Note: the PDK is modified. The flow below ran on ASAP7 with modified .lib files, in which the cells' delays, pin capacitances and power were randomly rescaled. The results are therefore not those of the original ASAP7. The other PDK files (.lef, .gds, wire RC) are unchanged.

### config.mk
export PLATFORM = asap7
export DESIGN_NAME = itch_msg_parser_wide
export DESIGN_NICKNAME = d
export VERILOG_FILES = /design/src/rtl/itch_msg_parser_wide.sv
export SDC_FILE = /design/constraint.sdc
export NUM_CORES = 1
export LEC_CHECK = 0
export ABC_CLOCK_PERIOD_IN_PS = 1102
export BUFFER_PORTS_ARGS = -buffer_cell BUFx2_ASAP7_75t_R
export CAP_MARGIN = 40
export CORE_MARGIN = 1.5
export CORE_UTILIZATION = 51
export CORNER = TC
export DETAILED_ROUTE_END_ITERATION = 6
export GPL_TIMING_DRIVEN = 0
export PLACE_DENSITY = 0.73
export SETUP_SLACK_MARGIN = 30.0
export SYNTH_ARGS = -nofsm -noshare
export SYNTH_HDL_FRONTEND = slang
export SYNTH_SLANG_ARGS = --single-unit
export TC_NLDM_LIB_FILES = /design/modified/asap7sc7p5t_AO_RVT_TT_nldm_211120.lib /design/modified/asap7sc7p5t_INVBUF_RVT_TT_nldm_220122.lib /design/modified/asap7sc7p5t_OA_RVT_TT_nldm_211120.lib /design/modified/asap7sc7p5t_SIMPLE_RVT_TT_nldm_211120.lib /design/modified/asap7sc7p5t_SEQ_RVT_TT_nldm_220123.lib
export TNS_END_PERCENT = 30
### constraint.sdc
# times in ps, capacitances in fF
create_clock -name clk -period 1102 [get_ports clk]
set_input_delay 55.1 -clock clk [delete_from_list [all_inputs] [get_ports clk]]
set_output_delay 55.1 -clock clk [all_outputs]
set_load 0.5 [all_outputs]
### src/rtl/itch_msg_parser_wide.sv
// Beat-wide ITCH order-message parser: frames ADD/DELETE/unknown messages from a
// valid/ready beat stream and presents decoded fields on a one-entry registered output.
module itch_msg_parser_wide #(
    parameter int         BEAT_BYTES = 1,
    parameter logic [7:0] TYPE_ADD   = 8'h41,
    parameter logic [7:0] TYPE_DEL   = 8'h44,
    parameter int         CNT_W      = 16
) (
    input  logic                    clk,
    input  logic                    reset,
    input  logic                    in_valid,
    output logic                    in_ready,
    input  logic [8*BEAT_BYTES-1:0] in_data,
    input  logic                    in_sop,
    output logic                    out_valid,
    input  logic                    out_ready,
    output logic [7:0]              out_msg_type,
    output logic [7:0]              out_stock_id,
    output logic [31:0]             out_order_id,
    output logic [31:0]             out_price,
    output logic [31:0]             out_quantity,
    output logic                    out_err,
    output logic [CNT_W-1:0]        msg_count,
    output logic [CNT_W-1:0]        err_count,
    output logic [CNT_W-1:0]        drop_count
);

    localparam logic [4:0] N_ADD = 5'((16 + BEAT_BYTES - 1) / BEAT_BYTES);
    localparam logic [4:0] N_DEL = 5'((6 + BEAT_BYTES - 1) / BEAT_BYTES);

    typedef enum logic {ST_IDLE, ST_COLLECT} state_t;

    state_t           state_q, state_d;
    logic [4:0]       beat_cnt_q, beat_cnt_d;
    logic [4:0]       need_q, need_d;
    logic [15:0][7:0] buf_q, buf_d;
    logic             valid_q, valid_d;
    logic [7:0]       type_q, type_d;
    logic [7:0]       stock_q, stock_d;
    logic [31:0]      order_q, order_d;
    logic [31:0]      price_q, price_d;
    logic [31:0]      qty_q, qty_d;
    logic             err_q, err_d;
    logic [CNT_W-1:0] msg_cnt_q, msg_cnt_d;
    logic [CNT_W-1:0] err_cnt_q, err_cnt_d;
    logic [CNT_W-1:0] drop_cnt_q, drop_cnt_d;

    logic             acc;
    logic             take;
    logic             done;
    logic             is_add;
    logic             is_del;
    logic [4:0]       need_new;
    logic [15:0][7:0] merged;
    int               base;
    int               idx;

    function automatic logic [CNT_W-1:0] sat_inc(input logic [CNT_W-1:0] v);
        return (&v) ? v : v + CNT_W'(1);
    endfunction

    // A slot is free when empty or being drained this cycle; all beats obey it.
    assign in_ready = !valid_q || out_ready;

    always_comb begin
        acc        = in_valid && in_ready;
        take       = valid_q && out_ready;
        done       = 1'b0;
        base       = 0;
        idx        = 0;
        merged     = buf_q;
        state_d    = state_q;
        beat_cnt_d = beat_cnt_q;
        need_d     = need_q;
        buf_d      = buf_q;
        valid_d    = valid_q;
        type_d     = type_q;
        stock_d    = stock_q;
        order_d    = order_q;
        price_d    = price_q;
        qty_d      = qty_q;
        err_d      = err_q;
        msg_cnt_d  = msg_cnt_q;
        err_cnt_d  = err_cnt_q;
        drop_cnt_d = drop_cnt_q;

        // Overlay the current beat onto the capture buffer; bytes past 16 are padding.
        if (acc) begin
            base = in_sop ? 0 : int'(beat_cnt_q) * BEAT_BYTES;
            for (int k = 0; k < BEAT_BYTES; k++) begin
                idx = base + k;
                if (idx < 16) merged[idx[3:0]] = in_data[8*k +: 8];
            end
        end

        need_new = (in_data[7:0] == TYPE_DEL) ? N_DEL : N_ADD;
        is_add   = (merged[0] == TYPE_ADD);
        is_del   = (merged[0] == TYPE_DEL);

        if (acc) begin
            if (in_sop) begin
                if (state_q == ST_COLLECT) drop_cnt_d = sat_inc(drop_cnt_q);
                buf_d  = merged;
                need_d = need_new;
                if (need_new == 5'd1) begin
                    done       = 1'b1;
                    state_d    = ST_IDLE;
                    beat_cnt_d = 5'd0;
                end else begin
                    state_d    = ST_COLLECT;
                    beat_cnt_d = 5'd1;
                end
            end else if (state_q == ST_IDLE) begin
                drop_cnt_d = sat_inc(drop_cnt_q);
            end else begin
                buf_d = merged;
                if (beat_cnt_q == need_q - 5'd1) begin
                    done       = 1'b1;
                    state_d    = ST_IDLE;
                    beat_cnt_d = 5'd0;
                end else begin
                    beat_cnt_d = beat_cnt_q + 5'd1;
                end
            end
        end

        // Loading wins over draining so completion and handshake can share a cycle.
        if (done) begin
            valid_d   = 1'b1;
            type_d    = merged[0];
            stock_d   = merged[1];
            order_d   = {merged[2], merged[3], merged[4], merged[5]};
            price_d   = is_add ? {merged[6], merged[7], merged[8], merged[9]} : 32'd0;
            qty_d     = is_add ? {merged[10], merged[11], merged[12], merged[13]} : 32'd0;
            err_d     = !is_add && !is_del;
            msg_cnt_d = sat_inc(msg_cnt_q);
            if (!is_add && !is_del) err_cnt_d = sat_inc(err_cnt_q);
        end else if (take) begin
            valid_d = 1'b0;
        end
    end

    always_ff @(posedge clk or posedge reset) begin
        if (reset) begin
            state_q    <= ST_IDLE;
            beat_cnt_q <= 5'd0;
            need_q     <= 5'd0;
            valid_q    <= 1'b0;
            type_q     <= 8'd0;
            stock_q    <= 8'd0;
            order_q    <= 32'd0;
            price_q    <= 32'd0;
            qty_q      <= 32'd0;
            err_q      <= 1'b0;
            msg_cnt_q  <= '0;
            err_cnt_q  <= '0;
            drop_cnt_q <= '0;
        end else begin
            state_q    <= state_d;
            beat_cnt_q <= beat_cnt_d;
            need_q     <= need_d;
            valid_q    <= valid_d;
            type_q     <= type_d;
            stock_q    <= stock_d;
            order_q    <= order_d;
            price_q    <= price_d;
            qty_q      <= qty_d;
            err_q      <= err_d;
            msg_cnt_q  <= msg_cnt_d;
            err_cnt_q  <= err_cnt_d;
            drop_cnt_q <= drop_cnt_d;
        end
    end

    // Capture buffer is pure data; stale contents are never read before being overwritten.
    always_ff @(posedge clk) begin
        buf_q <= buf_d;
    end

    assign out_valid    = valid_q;
    assign out_msg_type = type_q;
    assign out_stock_id = stock_q;
    assign out_order_id = order_q;
    assign out_price    = price_q;
    assign out_quantity = qty_q;
    assign out_err      = err_q;
    assign msg_count    = msg_cnt_q;
    assign err_count    = err_cnt_q;
    assign drop_count   = drop_cnt_q;

endmodule

### asap7_excerpts/config.mk
# Some lines of asap7/config.mk
# A value set with ?= is a default, which the design's own settings replace.
export DONT_USE_CELLS          = *x1p*_ASAP7* *xp*_ASAP7*
export DONT_USE_CELLS          += SDF* ICG*
export IO_PLACER_H             ?= M4
export IO_PLACER_V             ?= M5
export MIN_ROUTING_LAYER       ?= M2
export MIN_CLK_ROUTING_LAYER   ?= M4
export MAX_ROUTING_LAYER       ?= M7
### asap7_excerpts/tech.lef
# Some lines of asap7/lef/asap7_tech_1x_201209.lef
LAYER M2
  TYPE ROUTING ;
  DIRECTION HORIZONTAL ;
  WIDTH 0.018 ;
  PITCH 0.045 0.036 ;
END M2
LAYER M3
  TYPE ROUTING ;
  DIRECTION VERTICAL ;
  PITCH 0.036 ;
  WIDTH 0.018 ;
END M3
LAYER M4
  TYPE ROUTING ;
  DIRECTION HORIZONTAL ;
  PITCH 0.048 ;
  WIDTH 0.024 ;
END M4
LAYER M5
  TYPE ROUTING ;
  DIRECTION VERTICAL ;
  PITCH 0.048 ;
  WIDTH 0.024 ;
END M5
LAYER M6
  TYPE ROUTING ;
  DIRECTION HORIZONTAL ;
  PITCH 0.064 ;
  WIDTH 0.032 ;
END M6
LAYER M7
  TYPE ROUTING ;
  DIRECTION VERTICAL ;
  PITCH 0.064 ;
  WIDTH 0.032 ;
  TYPE ROUTING ;
  DIRECTION VERTICAL ;
END M7
# Some lines of asap7/lef/asap7sc7p5t_28_R_1x_220121a.lef
SITE asap7sc7p5t
  CLASS CORE ;
  SIZE 0.054 BY 0.270 ;
END asap7sc7p5t
### asap7_excerpts/setRC.tcl
# Some lines of asap7/setRC.tcl
# kohm/um and fF/um, for estimates until the routed wires are extracted.
set_layer_rc -layer M2 -resistance 4.62311E-02 -capacitance 1.84542E-01
set_layer_rc -layer M3 -resistance 3.63251E-02 -capacitance 1.53955E-01
set_layer_rc -layer M4 -resistance 2.03083E-02 -capacitance 1.89434E-01
set_layer_rc -layer M5 -resistance 1.93005E-02 -capacitance 1.71593E-01
set_layer_rc -layer M6 -resistance 1.18619E-02 -capacitance 1.76146E-01
set_layer_rc -layer M7 -resistance 1.25311E-02 -capacitance 1.47030E-01
set_wire_rc -signal -resistance 3.23151E-02 -capacitance 1.73323E-01
set_wire_rc -clock -resistance 5.13971E-02 -capacitance 1.44549E-01
### asap7_excerpts/modified/cells.lib
/* Modified .lib (not the original ASAP7 values) */
/* Excerpt of the modified library that the flow read. It holds, for a selection of cell families,
   the type with the most total area after synthesis (run 1). It also covers part of the worst setup
   path after synthesis (run 1). Delay tables are given for some arcs of that path, cut to the rows
   and columns near its slews and loads. Of an arc's conditions, only those that set its delay on
   the path are kept. Further tables are examples, with their first few index points only. All files
   have the units and conditions of the first. Everything else is left out. */
/* /design/modified/asap7sc7p5t_AO_RVT_TT_nldm_211120.lib (modified) */
library (asap7sc7p5t_AO_RVT_TT_nldm_211120) {
  delay_model : table_lookup;
  capacitive_load_unit (1,ff);
  leakage_power_unit : "1pW";
  time_unit : "1ps";
  voltage_unit : "1V";
  nom_voltage : 0.7;
  lu_table_template (delay_template_7x7_x1) {
    variable_1 : input_net_transition;
    variable_2 : total_output_net_capacitance;
  }
  power_lut_template (power_template_7x7_x1) {
    variable_1 : input_transition_time;
    variable_2 : total_output_net_capacitance;
  }
  cell (AO21x1_ASAP7_75t_R) {
    area : 0.08748;
    leakage_power () {
      value : 50.9599;
    }
    pin (Y) {
      direction : output;
      function : "(A1 * A2) + (B)";
      timing () {
        related_pin : "A1";
        timing_sense : positive_unate;
        timing_type : combinational;
        cell_rise (delay_template_7x7_x1) {
          index_1 ("5, 10, 20");
          index_2 ("0.72, 1.44, 2.88");
          values ( \
            "16.6602, 19.9302, 25.8721", \
            "17.7672, 21.0356, 26.9721", \
            "19.8007, 23.0725, 29.0211" \
          );
        }
      }
      internal_power () {
        related_pin : "B";
        when : "(!A1 * !A2)";
        rise_power (power_template_7x7_x1) {
          index_1 ("5, 10, 20");
          index_2 ("0.72, 1.44, 2.88");
          values ( \
            "0.102083, 0.106177, 0.109529", \
            "0.0978811, 0.101744, 0.10522", \
            "0.0937644, 0.0970203, 0.101406" \
          );
        }
      }
    }
    pin (A1) {
      direction : input;
      capacitance : 0.511543;
    }
    pin (A2) {
      direction : input;
      capacitance : 0.524418;
    }
    pin (B) {
      direction : input;
      capacitance : 0.525078;
    }
  }
}
/* /design/modified/asap7sc7p5t_INVBUF_RVT_TT_nldm_220122.lib (modified) */
library (asap7sc7p5t_INVBUF_RVT_TT_nldm_211120) {
  lu_table_template (delay_template_7x7_x1) {
    variable_1 : input_net_transition;
    variable_2 : total_output_net_capacitance;
  }
  cell (BUFx2_ASAP7_75t_R) {
    area : 0.0729;
    leakage_power () {
      value : 70.9415;
    }
    pin (Y) {
      direction : output;
      function : "A";
      timing () {
        related_pin : "A";
        timing_sense : positive_unate;
        timing_type : combinational;
        cell_rise (delay_template_7x7_x1) {
          index_1 ("20, 40");
          index_2 ("2.88, 5.76");
          values ( \
            "14.5435, 17.975", \
            "17.6928, 21.1601" \
          );
        }
      }
    }
    pin (A) {
      direction : input;
      capacitance : 0.560993;
    }
  }
  cell (INVx1_ASAP7_75t_R) {
    area : 0.04374;
    leakage_power () {
      value : 22.5099;
    }
    pin (Y) {
      direction : output;
      function : "!A";
      timing () {
        related_pin : "A";
        timing_sense : negative_unate;
        timing_type : combinational;
        cell_rise (delay_template_7x7_x1) {
          index_1 ("5, 10");
          index_2 ("0.72, 1.44");
          values ( \
            "7.04529, 10.0381", \
            "8.87335, 11.8482" \
          );
        }
      }
    }
    pin (A) {
      direction : input;
      capacitance : 0.68812;
    }
  }
}
/* /design/modified/asap7sc7p5t_OA_RVT_TT_nldm_211120.lib (modified) */
library (asap7sc7p5t_OA_RVT_TT_nldm_211120) {
  lu_table_template (delay_template_7x7_x1) {
    variable_1 : input_net_transition;
    variable_2 : total_output_net_capacitance;
  }
  cell (OAI22x1_ASAP7_75t_R) {
    area : 0.1458;
    leakage_power () {
      value : 103.807;
    }
    pin (Y) {
      direction : output;
      function : "(!A1 * !A2) + (!B1 * !B2)";
      timing () {
        related_pin : "A1";
        timing_sense : negative_unate;
        timing_type : combinational;
        cell_rise (delay_template_7x7_x1) {
          index_1 ("5, 10, 20");
          index_2 ("0.72, 1.44");
          values ( \
            "6.2977, 8.10056", \
            "7.05746, 8.86568", \
            "8.45009, 10.4235" \
          );
        }
      }
    }
    pin (A1) {
      direction : input;
      capacitance : 0.888324;
    }
    pin (A2) {
      direction : input;
      capacitance : 1.00281;
    }
    pin (B1) {
      direction : input;
      capacitance : 0.812361;
    }
    pin (B2) {
      direction : input;
      capacitance : 0.931086;
    }
  }
}
/* /design/modified/asap7sc7p5t_SIMPLE_RVT_TT_nldm_211120.lib (modified) */
library (asap7sc7p5t_SIMPLE_RVT_TT_nldm_211120) {
  lu_table_template (delay_template_7x7_x1) {
    variable_1 : input_net_transition;
    variable_2 : total_output_net_capacitance;
  }
  power_lut_template (power_template_7x7_x1) {
    variable_1 : input_transition_time;
    variable_2 : total_output_net_capacitance;
  }
  cell (AND3x1_ASAP7_75t_R) {
    area : 0.08748;
    leakage_power () {
      value : 76.5776;
    }
    pin (Y) {
      direction : output;
      function : "(A * B * C)";
      timing () {
        related_pin : "A";
        timing_sense : positive_unate;
        timing_type : combinational;
        cell_rise (delay_template_7x7_x1) {
          index_1 ("5, 10");
          index_2 ("0.72, 1.44, 2.88");
          values ( \
            "14.6751, 17.2094, 21.5433", \
            "15.5433, 18.1092, 22.3934" \
          );
        }
      }
    }
    pin (A) {
      direction : input;
      capacitance : 0.477702;
    }
    pin (B) {
      direction : input;
      capacitance : 0.447942;
    }
    pin (C) {
      direction : input;
      capacitance : 0.447355;
    }
  }
  cell (NAND2x1_ASAP7_75t_R) {
    area : 0.08748;
    leakage_power () {
      value : 62.9525;
    }
    pin (Y) {
      direction : output;
      function : "(!A) + (!B)";
      timing () {
        related_pin : "A";
        timing_sense : negative_unate;
        timing_type : combinational;
        cell_rise (delay_template_7x7_x1) {
          index_1 ("5, 10, 20");
          index_2 ("0.72, 1.44, 2.88");
          values ( \
            "7.36774, 9.47232, 13.5772", \
            "8.58567, 10.7593, 14.8505", \
            "11.183, 13.3157, 17.4576" \
          );
        }
      }
    }
    pin (A) {
      direction : input;
      capacitance : 1.0595;
    }
    pin (B) {
      direction : input;
      capacitance : 1.05965;
    }
  }
  cell (NOR2x1_ASAP7_75t_R) {
    area : 0.08748;
    leakage_power () {
      value : 40.2108;
    }
    pin (Y) {
      direction : output;
      function : "(!A * !B)";
      timing () {
        related_pin : "A";
        timing_sense : negative_unate;
        timing_type : combinational;
        cell_rise (delay_template_7x7_x1) {
          index_1 ("20, 40, 80");
          index_2 ("1.44, 2.88");
          values ( \
            "17.1975, 23.0841", \
            "21.2308, 28.1714", \
            "26.7725, 35.502" \
          );
        }
      }
      internal_power () {
        related_pin : "B";
        rise_power (power_template_7x7_x1) {
          index_1 ("5, 10, 20");
          index_2 ("0.72, 1.44, 2.88");
          values ( \
            "0.118602, 0.120927, 0.122597", \
            "0.114842, 0.118419, 0.119411", \
            "0.11226, 0.114166, 0.116283" \
          );
        }
      }
    }
    pin (A) {
      direction : input;
      capacitance : 0.89121;
    }
    pin (B) {
      direction : input;
      capacitance : 0.90529;
    }
  }
  cell (OR4x1_ASAP7_75t_R) {
    area : 0.10206;
    leakage_power () {
      value : 38.1956;
    }
    pin (Y) {
      direction : output;
      function : "(A) + (B) + (C) + (D)";
      timing () {
        related_pin : "C";
        timing_sense : positive_unate;
        timing_type : combinational;
        cell_fall (delay_template_7x7_x1) {
          index_1 ("10, 20, 40");
          index_2 ("1.44, 2.88");
          values ( \
            "42.3256, 49.1306", \
            "44.4235, 51.2101", \
            "48.384, 55.1596" \
          );
        }
      }
    }
    pin (A) {
      direction : input;
      capacitance : 0.542519;
    }
    pin (B) {
      direction : input;
      capacitance : 0.502188;
    }
    pin (C) {
      direction : input;
      capacitance : 0.498477;
    }
    pin (D) {
      direction : input;
      capacitance : 0.516181;
    }
  }
  cell (OR5x1_ASAP7_75t_R) {
    area : 0.11664;
    pin (Y) {
      direction : output;
      function : "(A) + (B) + (C) + (D) + (E)";
      timing () {
        related_pin : "E";
        timing_sense : positive_unate;
        timing_type : combinational;
        cell_rise (delay_template_7x7_x1) {
          index_1 ("10, 20");
          index_2 ("0.72, 1.44");
          values ( \
            "21.4591, 24.9641", \
            "25.1174, 28.5791" \
          );
        }
      }
    }
    pin (A) {
      direction : input;
      capacitance : 0.470162;
    }
    pin (B) {
      direction : input;
      capacitance : 0.427397;
    }
    pin (C) {
      direction : input;
      capacitance : 0.425885;
    }
    pin (D) {
      direction : input;
      capacitance : 0.426459;
    }
    pin (E) {
      direction : input;
      capacitance : 0.460409;
    }
  }
  cell (TIEHIx1_ASAP7_75t_R) {
    area : 0.04374;
    leakage_power () {
      value : 0.350733;
    }
    pin (H) {
      direction : output;
      function : "1";
    }
  }
  cell (XNOR2x2_ASAP7_75t_R) {
    area : 0.16038;
    leakage_power () {
      value : 106.442;
    }
    pin (Y) {
      direction : output;
      function : "(A * B) + (!A * !B)";
      timing () {
        related_pin : "B";
        timing_sense : negative_unate;
        timing_type : combinational;
        when : "!A";
        cell_fall (delay_template_7x7_x1) {
          index_1 ("10, 20");
          index_2 ("1.44, 2.88");
          values ( \
            "28.1343, 30.9945", \
            "30.2082, 33.0876" \
          );
        }
      }
    }
    pin (A) {
      direction : input;
      capacitance : 0.807304;
    }
    pin (B) {
      direction : input;
      capacitance : 0.780489;
    }
  }
}
/* /design/modified/asap7sc7p5t_SEQ_RVT_TT_nldm_220123.lib (modified) */
library (asap7sc7p5t_SEQ_RVT_TT_nldm_220123) {
  lu_table_template (delay_template_7x7) {
    variable_1 : input_net_transition;
    variable_2 : total_output_net_capacitance;
  }
  power_lut_template (passive_power_template_7x1) {
    variable_1 : input_transition_time;
  }
  cell (DFFASRHQNx1_ASAP7_75t_R) {
    area : 0.37908;
    leakage_power () {
      value : 170.247;
    }
    pin (QN) {
      direction : output;
      function : "IQN";
      timing () {
        related_pin : "CLK";
        timing_sense : non_unate;
        timing_type : rising_edge;
        cell_fall (delay_template_7x7) {
          index_1 ("5, 10, 20");
          index_2 ("1.44, 2.88");
          values ( \
            "38.9491, 45.0348", \
            "40.1048, 46.1934", \
            "42.3553, 48.4452" \
          );
        }
      }
    }
    pin (CLK) {
      direction : input;
      capacitance : 0.481415;
      internal_power () {
        when : "(!D * !RESETN * !SETN * !QN)";
        rise_power (passive_power_template_7x1) {
          index_1 ("5, 10, 20");
          values ( \
            "0.144188, 0.142618, 0.139983" \
          );
        }
      }
    }
    pin (D) {
      direction : input;
      capacitance : 0.584146;
    }
    pin (RESETN) {
      direction : input;
      capacitance : 0.769382;
    }
    pin (SETN) {
      direction : input;
      capacitance : 1.12263;
    }
    ff (IQN,IQNN) {
      clear : "!SETN";
      clocked_on : "CLK";
      next_state : "!D";
      preset : "!RESETN";
    }
  }
}
The following results are with the modified .lib, not the original.
The excerpt's cells in the synthesized netlist (run 1)

Instances and area:

| library cell     | number | area of all instances (µm²) |
|---|---|---|
| DFFASRHQNx1      | 170    | 64.444 |
| AO21x1           | 139    | 12.160 |
| NOR2x1           | 138    | 12.072 |
| NAND2x1          | 109    | 9.535 |
| OAI22x1          | 64     | 9.331 |
| BUFx2            | 106    | 7.727 |
| INVx1            | 175    | 7.654 |
| XNOR2x2          | 32     | 5.132 |
| OR4x1            | 21     | 2.143 |
| OR5x1            | 17     | 1.983 |
| AND3x1           | 22     | 1.925 |
| TIEHIx1          | 1      | 0.044 |
| other types (18) | 360    | 59.953 |
| all cells        | 1354   | 194.104 |

Slew, load and delay along the worst setup path after synthesis (run 1)

No wires, ideal clock.

Path type: reg2reg
Launch clock arrival: 0.0 ps

Arc by arc:

| library cell | timing arc | edge in and out | input transition (ps) | output load (fF) | cell delay (ps) |
|---|---|---|---|---|---|
| DFFASRHQNx1  | CLK -> QN  | rise -> fall    | 0.0                   | 1.58             | 38.4 |
| OR5x1        | D -> Y     | fall -> fall    | 19.3                  | 2.35             | 58.5 |
| OR4x1        | C -> Y     | fall -> fall    | 28.7                  | 2.42             | 50.8 |
| OR5x1        | E -> Y     | fall -> fall    | 26.5                  | 2.89             | 63.1 |
| NOR2x1       | A -> Y     | fall -> rise    | 32.5                  | 2.36             | 23.9 |
| BUFx2        | A -> Y     | rise -> rise    | 28.3                  | 4.76             | 18.1 |
| OR5x1        | E -> Y     | rise -> rise    | 14.2                  | 0.78             | 23.3 |
| XNOR2x2      | B -> Y     | rise -> fall    | 12.4                  | 0.58             | 26.9 |

Arrival: 303.1 ps
Data required time: 1096.6 ps
Path slack: 793.6 ps

The following results are with the modified .lib, not the original.
==> results of run 1 <==
[per-layer routing]
| metal | track usage, % | vias up |
|---|---|---|
| M1 | - | 5049 |
| M2 | 24.0 | 7466 |
| M3 | 20.3 | 868 |
| M4 | 2.91 | 159 |
| M5 | 1.98 | 0 |
| M6 | 0 | 0 |
| M7 | 0 | - |
[cells by family (layout without fill, tap and decap cells)]
logic type / Yosys count / in the layout
flip-flops: 282 / 282
XOR/XNOR: 37 / 37
buffers and inverters: 281 / 515
AND/OR/NAND/NOR: 373 / 373
other: 1 / 170
AO/OA/AOI/OAI: 380 / 380
[cell usage in the layout (no fill, tap or decap), types with 9 or more instances in the layout]
master	instances
OAI21x1	9
OR5x1	17
OAI22x1	64
OR4x1	21
OA21x2	67
DFFHQNx1	112
XNOR2x2	32
DFFASRHQNx1	170
BUFx2	291
AND2x2	20
TIEHIx1	170
OR2x2	10
INVx1	174
BUFx8	32
NOR2x1	138
OR3x1	22
NAND2x1	109
AOI21x1	48
OA211x2	47
AND3x1	22
AO21x1	139
[flip-flops by register name, summed over array words and instances (netlist names), 2 cells and up]
| name | count |
|---|---|
| msg_count | 16 |
| out_quantity | 32 |
| out_price | 32 |
| err_count | 16 |
| out_msg_type | 8 |
| beat_cnt_q | 5 |
| buf_q | 112 |
| out_stock_id | 8 |
| need_q | 2 |
| drop_count | 16 |
| out_order_id | 32 |
[cell type report]
class | instances | area, um^2
plain buffers | 106 | 7.73
clock buffers | 59 | 8.00
clock inverters | 2 | 0.131
fillers | 2008 | 146
inverters | 175 | 7.70
multi-input cells | 790 | 81.6
flip-flops and latches | 282 | 97.1
well taps | 142 | 4.14
tie cells | 170 | 7.44
repair buffers | 173 | 13.7
[stage by stage]
step / cells / worst slack, ps / instance area (um^2) / power (mW) / utilization [%]
5_1_grt: 1899 / 758 / 228 / 0.611 / 60.9
3_3_place_gp: 1835 / 397 / 218 / 0.350 / 58.3
2_1_floorplan: 1523 / 543 / 201 / 0.324 / -
4_1_cts: 1899 / 771 / 228 / 0.590 / 60.9
6_report: 1899 / 767 / 228 / 0.588 / 60.9
3_5_place_dp: 1838 / 773 / 219 / 0.352 / 58.7
[cell usage after synthesis (6+ instances only)]
| library cell | number | area share, % |
|---|---|---|
| AND2x2 | 20 | 0.90 |
| AND3x1 | 22 | 0.99 |
| AND4x1 | 6 | 0.32 |
| AO21x1 | 139 | 6.3 |
| AOI21x1 | 48 | 2.9 |
| BUFx2 | 106 | 4.0 |
| DFFASRHQNx1 | 170 | 33 |
| DFFHQNx1 | 112 | 17 |
| INVx1 | 175 | 3.9 |
| NAND2x1 | 109 | 4.9 |
| NOR2x1 | 138 | 6.2 |
| OA211x2 | 47 | 2.8 |
| OA21x2 | 67 | 3.5 |
| OAI21x1 | 9 | 0.54 |
| OAI22x1 | 64 | 4.8 |
| OR2x2 | 10 | 0.45 |
| OR3x1 | 22 | 0.99 |
| OR4x1 | 21 | 1.1 |
| OR5x1 | 17 | 1.0 |
| XNOR2x2 | 32 | 2.6 |
[power by group through the flow]
stage	clock, mW	combinational (mW)	sequential, mW
6_report	0.238	0.128	0.223
5_1_grt	0.251	0.135	0.225
4_1_cts	0.240	0.128	0.223
3_5_place_dp	0	0.127	0.224
3_3_place_gp	0	0.124	0.225
2_1_floorplan	0	0.103	0.221
[worst min-delay path by stage]
stage	from	end	slack, ps	cells past startpoint
after floorplan	out_price[13]	out_price[13]	34	1
after global placement	out_price[29]	out_price[29]	35	1
after detailed placement	out_price[29]	out_price[29]	36	1
after CTS	reset	msg_count[15]	30	2
after global routing	reset	msg_count[9]	31	2
final	reset	msg_count[8]	31	2
[worst max-delay path: stages, from the launching register on]
cell and delay (ps):
DFFASRHQNx1 42, OR5x1 62, OR4x1 55, OR5x1 65, NOR2x1 29, BUFx2 21
OR5x1 25, XNOR2x2 27
==> flow_metrics.env, run 1 <==
export IMPL_run_status="complete, no violations"
export IMPL_via_count=13542
export IMPL_clock_latency_ps=50
export IMPL_synthXorXnorAreaFrac_pct=3.06
export IMPL_synth_simple_area_share_pct=17.5
export IMPL_relSlewSlack_pct=67.5
export IMPL_avgSynthCellArea_um2=0.143
export IMPL_combinationalPowerShare_pct=21.7
export IMPL_fin_hold_ws_ps=31.3
export IMPL_wirelength_m2_mm=1.62
export IMPL_drive_above_1_share_pct=29.9
export IMPL_synth_compound_area_share_pct=21.4
export IMPL_setup_viol=0
export IMPL_period_share_pct=30.4
export IMPL_die_y_um=22.5
export IMPL_tns_ps=0
export IMPL_die_width_um=22.5
export IMPL_num_rows=71
export IMPL_clkPwrFrac_pct=40.4
export IMPL_nNetsFinal=1745
export IMPL_clock_path_buffers=3
export IMPL_yosysUniqueCellTypes=30
export IMPL_synth_adder_area_share_pct=0
export IMPL_r2r_end="err_count[2]"
export IMPL_cts_resized=0
export IMPL_overflow=0
export IMPL_clk_pin_slew_ps=9
export IMPL_crit_end="err_count[2]"
export IMPL_ctsHoldBuffers=0
export IMPL_place_gp_congestion=0.574
export IMPL_grt_pass1_vias=12062
export IMPL_p_seq_share_pct=37.8
export IMPL_m3_wirelength_mm=2.09
export IMPL_top_layer="M5"
export IMPL_antenna_cells=0
export IMPL_p_int_uw=384
export IMPL_r2r_slack_ps=767
export IMPL_postCtsSetupBuffers=0
export IMPL_critical_path_class="reg2reg"
export IMPL_power_density_mw_per_mm2=2590
export IMPL_vias_per_cell=7.13
export IMPL_gr_usage_all_layers_pct=10.1
export IMPL_area_delta_synth_final_pct=17.2
export IMPL_critPathMaxFanout=10
export IMPL_crit_required_ps=1148
export IMPL_endpoint_kind="register"
export IMPL_first_pass_iters=4
export IMPL_die_area_um2=507
export IMPL_cap_violations=0
export IMPL_htreeDepth=2
export IMPL_drt_wl_total_mm=4.32
export IMPL_crit_arrival_ps=380
export IMPL_timing_rr_start="err_count[3]"
export IMPL_yosysSeqAreaShare_pct=50.0
export IMPL_port_buffers=170
export IMPL_coreArea_um2=374
export IMPL_async_flop_share_pct=60.3
export IMPL_p_sw_uw=204
export IMPL_ios=176
export IMPL_m4_length_um=485
export IMPL_hold_viol=0
export IMPL_wl_per_cell_um=2.27
export IMPL_slew_violations=0
export IMPL_r2r_cells=7
export IMPL_synth_cells=1354
export IMPL_grt_max_degree=48
export IMPL_p_sw_share_pct=34.7
export IMPL_ys_seq_elements=282
export IMPL_syn_area_um2=194
export IMPL_yosysWarnings=1
export IMPL_hp_class="in2async"
export IMPL_critPathLaunch="err_count[3]"
export IMPL_dp_hpwl_mm=3.10
export IMPL_cts_root_buf="BUFx4"
export IMPL_grt_pass1_wl_mm=6.63
export IMPL_min_period_ps=335
export IMPL_synth_comb_area_leader="compound AO/OA/AOI/OAI gates"
export IMPL_start_util_pct=51.9
export IMPL_clock_fmax_mhz=2990
export IMPL_crit_path_start_kind="register"
export IMPL_ir_worst_vdd_v=0.00104
export IMPL_cts_buffers=34
export IMPL_cts_tree="done"
export IMPL_drt_iter0_markers=304
export IMPL_skew_ps=4.16
export IMPL_tightestPinTransition_ps=104
export IMPL_drc=0
export IMPL_grt_setup_unrepaired="false"
export IMPL_clkSinkCount=282
export IMPL_synth_main_ff_cell="DFFASRHQNx1"
export IMPL_ant_nets=0
export IMPL_leakage_nw=108
(Power assumes the default switching activity.)
==> run 2, diff against run 1 <==
ABC_AREA = 1   (was default)
ABC_CLOCK_PERIOD_IN_PS = 280   (was 1102)
PLACE_DENSITY = 0.75   (was 0.73)
clock period = 280 ps   (was 1102 ps; I/O delays follow)
The following results are with the modified .lib, not the original.
==> run 2 against run 1 <==
Synthesized cell count increased by 17%. Non-clock buffer count increased by 21. Register-to-register slack worse by 730 ps. Highest routed layer is now M6. Fmax grew 39%. Clock power rose to 4.4 times the previous value. Final cell count rose by 14%. First-iteration DRC count grew 11%.
==> flow_metrics.env, run 2 <==
export IMPL_run_status="complete, no violations"
export IMPL_slew_violations=0
export IMPL_syn_area_um2=213
export IMPL_endpoint_kind="register"
export IMPL_timing_rr_start="beat_cnt_q[3]"
export IMPL_critical_path_class="reg2reg"
export IMPL_clkSinkCount=282
export IMPL_largest_reg_flops=112
export IMPL_synthTopCellsByArea="DFFASRHQNx1, DFFHQNx1, NAND2x1, OAI21x1, OA21x2"
export IMPL_skew_ps=4.57
export IMPL_clock_latency_ps=54
export IMPL_drt_iter0_markers=337
export IMPL_grt_pass1_wl_mm=7.43
export IMPL_critPathMaxFanout=10
export IMPL_use_m2_pct=24.5
export IMPL_hp_class="in2reg"
export IMPL_setup_viol=0
export IMPL_final_common_cell="BUFx2"
export IMPL_relSlewSlack_pct=65.1
export IMPL_dp_hpwl_mm=3.50
export IMPL_yosysSeqAreaShare_pct=45.5
export IMPL_cts_buffers=36
export IMPL_nNetsFinal=2007
export IMPL_synthXorXnorAreaFrac_pct=2.33
export IMPL_gr_usage_all_layers_pct=10.3
export IMPL_p_sw_share_pct=37.5
export IMPL_synth_comb_area_leader="compound AO/OA/AOI/OAI gates"
export IMPL_first_pass_iters=4
export IMPL_yosysWarnings=1
export IMPL_grtUsagem3_pct=20.8
export IMPL_power_density_mw_per_mm2=10300
export IMPL_synth_top_area_cell="DFFASRHQNx1"
export IMPL_final_cell_mix="BUFx2, NAND2x1, INVx1, DFFASRHQNx1, TIEHIx1"
export IMPL_grt_max_degree=63
export IMPL_ios=176
export IMPL_vias_per_cell=6.94
export IMPL_antenna_cells=0
export IMPL_grt_setup_unrepaired="false"
export IMPL_synth_compound_area_share_pct=23.4
export IMPL_critPathLaunch="beat_cnt_q[3]"
export IMPL_crit_path_start_kind="register"
export IMPL_htreeDepth=2
export IMPL_leakage_nw=130
export IMPL_clock_path_buffers=3
export IMPL_tightestPinTransition_ps=112
export IMPL_p_sw_uw=963
export IMPL_hp_start="in_sop"
export IMPL_min_period_ps=241
export IMPL_synth_commonest_cells="NAND2x1, INVx1, DFFASRHQNx1, OAI21x1, OA21x2"
export IMPL_period_share_pct=86.2
export IMPL_drc=0
export IMPL_synth_adder_area_share_pct=0
export IMPL_crit_required_ps=318
export IMPL_die_area_um2=550
export IMPL_ir_worst_vdd_v=0.00463
export IMPL_avgSynthCellArea_um2=0.134
export IMPL_ys_seq_elements=282
export IMPL_ant_nets=0
export IMPL_coreArea_um2=413
export IMPL_cts_tree="done"
export IMPL_use_m4_pct=2.75
export IMPL_grt_pass1_vias=13915
export IMPL_via_count=15067
export IMPL_cts_root_buf="BUFx4"
export IMPL_regMostFlops="buf_q"
export IMPL_clk_pin_slew_ps=10
export IMPL_clkPwrFrac_pct=41.0
export IMPL_synth_cells=1587
export IMPL_port_buffers=175
export IMPL_drive_above_1_share_pct=31.8
export IMPL_synth_top_area_share_pct=30.2
export IMPL_hold_viol=0
export IMPL_combinationalPowerShare_pct=27.4
export IMPL_yosysUniqueCellTypes=33
export IMPL_synth_simple_area_share_pct=19.8
export IMPL_wl_per_cell_um=2.18
export IMPL_crit_arrival_ps=280
export IMPL_start_util_pct=51.6
export IMPL_tns_ps=0
export IMPL_synth_main_ff_cell="DFFASRHQNx1"
export IMPL_p_int_mw=1.61
export IMPL_async_flop_share_pct=60.3
export IMPL_num_rows=75
export IMPL_die_width_um=23.4
export IMPL_synth_most_common_cell="NAND2x1"
export IMPL_clock_fmax_mhz=4140
export IMPL_cap_violations=0
export IMPL_die_y_um=23.4
export IMPL_drt_wl_total_mm=4.74
export IMPL_p_seq_share_pct=31.5
export IMPL_place_gp_congestion=0.582
export IMPL_grt_busiest_layer="M2"
export IMPL_power_total_mw=2.57
export IMPL_overflow=0
export IMPL_area_delta_synth_final_pct=17.4
-- run 2: cell count changes after synthesis, moves of 47 or more --
cell | previous run | this run
OA21x2 | 67 | 152
INVx1 | 175 | 235
AO21x1 | 139 | 66
OAI21x1 | 9 | 165
OA211x2 | 47 | 0
NAND2x1 | 109 | 253
NOR2x1 | 138 | 62
-- run 2: timing repair --
item	in CTS	in global routing
setup buffers	0	2
gates resized for setup	0	1
endpoints found under the setup margin	0	57
endpoints found under the hold margin	40	0
hold buffers	20	0
-- run 2: cells by family after synthesis --
family | after synthesis
xor+xnor | 31
flops | 282
other cells | 1
compound gates | 449
buf+inv | 352
simple gates | 472
-- run 2: path summary, 6_finish.rpt --
check	end	slack [ps]	depth (start not counted)
max reg2reg	err_count[9]	39	12
min in group asynchronous	out_order_id[25]	8	6
max	err_count[9]	39	12
min	beat_cnt_q[0]	3	4
min reg2reg	out_price[18]	36	1
max in group asynchronous	out_quantity[4]	206	7
-- run 2: routing by layer --
| metal | up-vias | routed length [um] |
|---|---|---|
| M4 | 167 | 504 |
| M6 | 0 | 1 |
| M5 | 4 | 121 |
| M3 | 914 | 2330 |
| M1 | 5679 | - |
| M2 | 8303 | 1790 |
| M7 | - | 0 |
-- run 2: through the flow --
stage	setup slack, ps	hold WS (ps)	cell area, um^2	cells	utilization (%)
final	38.5	3.43	250	2172	60.5
after global routing	30.9	0.180	250	2172	60.5
after CTS	35.1	1.10	250	2170	60.5
after detailed placement	38.1	31.4	239	2084	57.9
after global placement	24.7	36.0	238	2081	57.5
after floorplan	61.0	31.7	221	1756	-
-- run 2: layout make-up --
| class | instances | area, um^2 |
|---|---|---|
| inverter | 252 | 11.4 |
| buffer | 100 | 7.57 |
| multi-input combinational | 952 | 97.2 |
| fill | 2239 | 163 |
| tie | 170 | 7.44 |
| sequential | 282 | 97.1 |
| clock buffer | 62 | 9.16 |
| timing repair buffer | 200 | 15.7 |
| tap | 150 | 4.37 |
| clock inverter | 4 | 0.262 |
-- run 2: worst max-delay path: stages, from the launching register on --
cell,delay (ps)
DFFASRHQNx1,50
INVx2,17
OAI21x1,17
AND2x2,18
NAND2x2,13
OAI21x1,13
AND2x2,18
AND2x4,15
OA21x2,14
BUFx3,12
BUFx2,20
OAI21x1,9
OAI21x1,5
-- run 2: power by group through the flow --
stage	Clock (mW)	Sequential (mW)	Combinational (mW)
2_1_floorplan	0	0.808	0.546
3_3_place_gp	0	0.819	0.677
3_5_place_dp	0	0.821	0.693
4_1_cts	1.06	0.812	0.702
5_1_grt	1.11	0.819	0.748
6_report	1.05	0.810	0.705
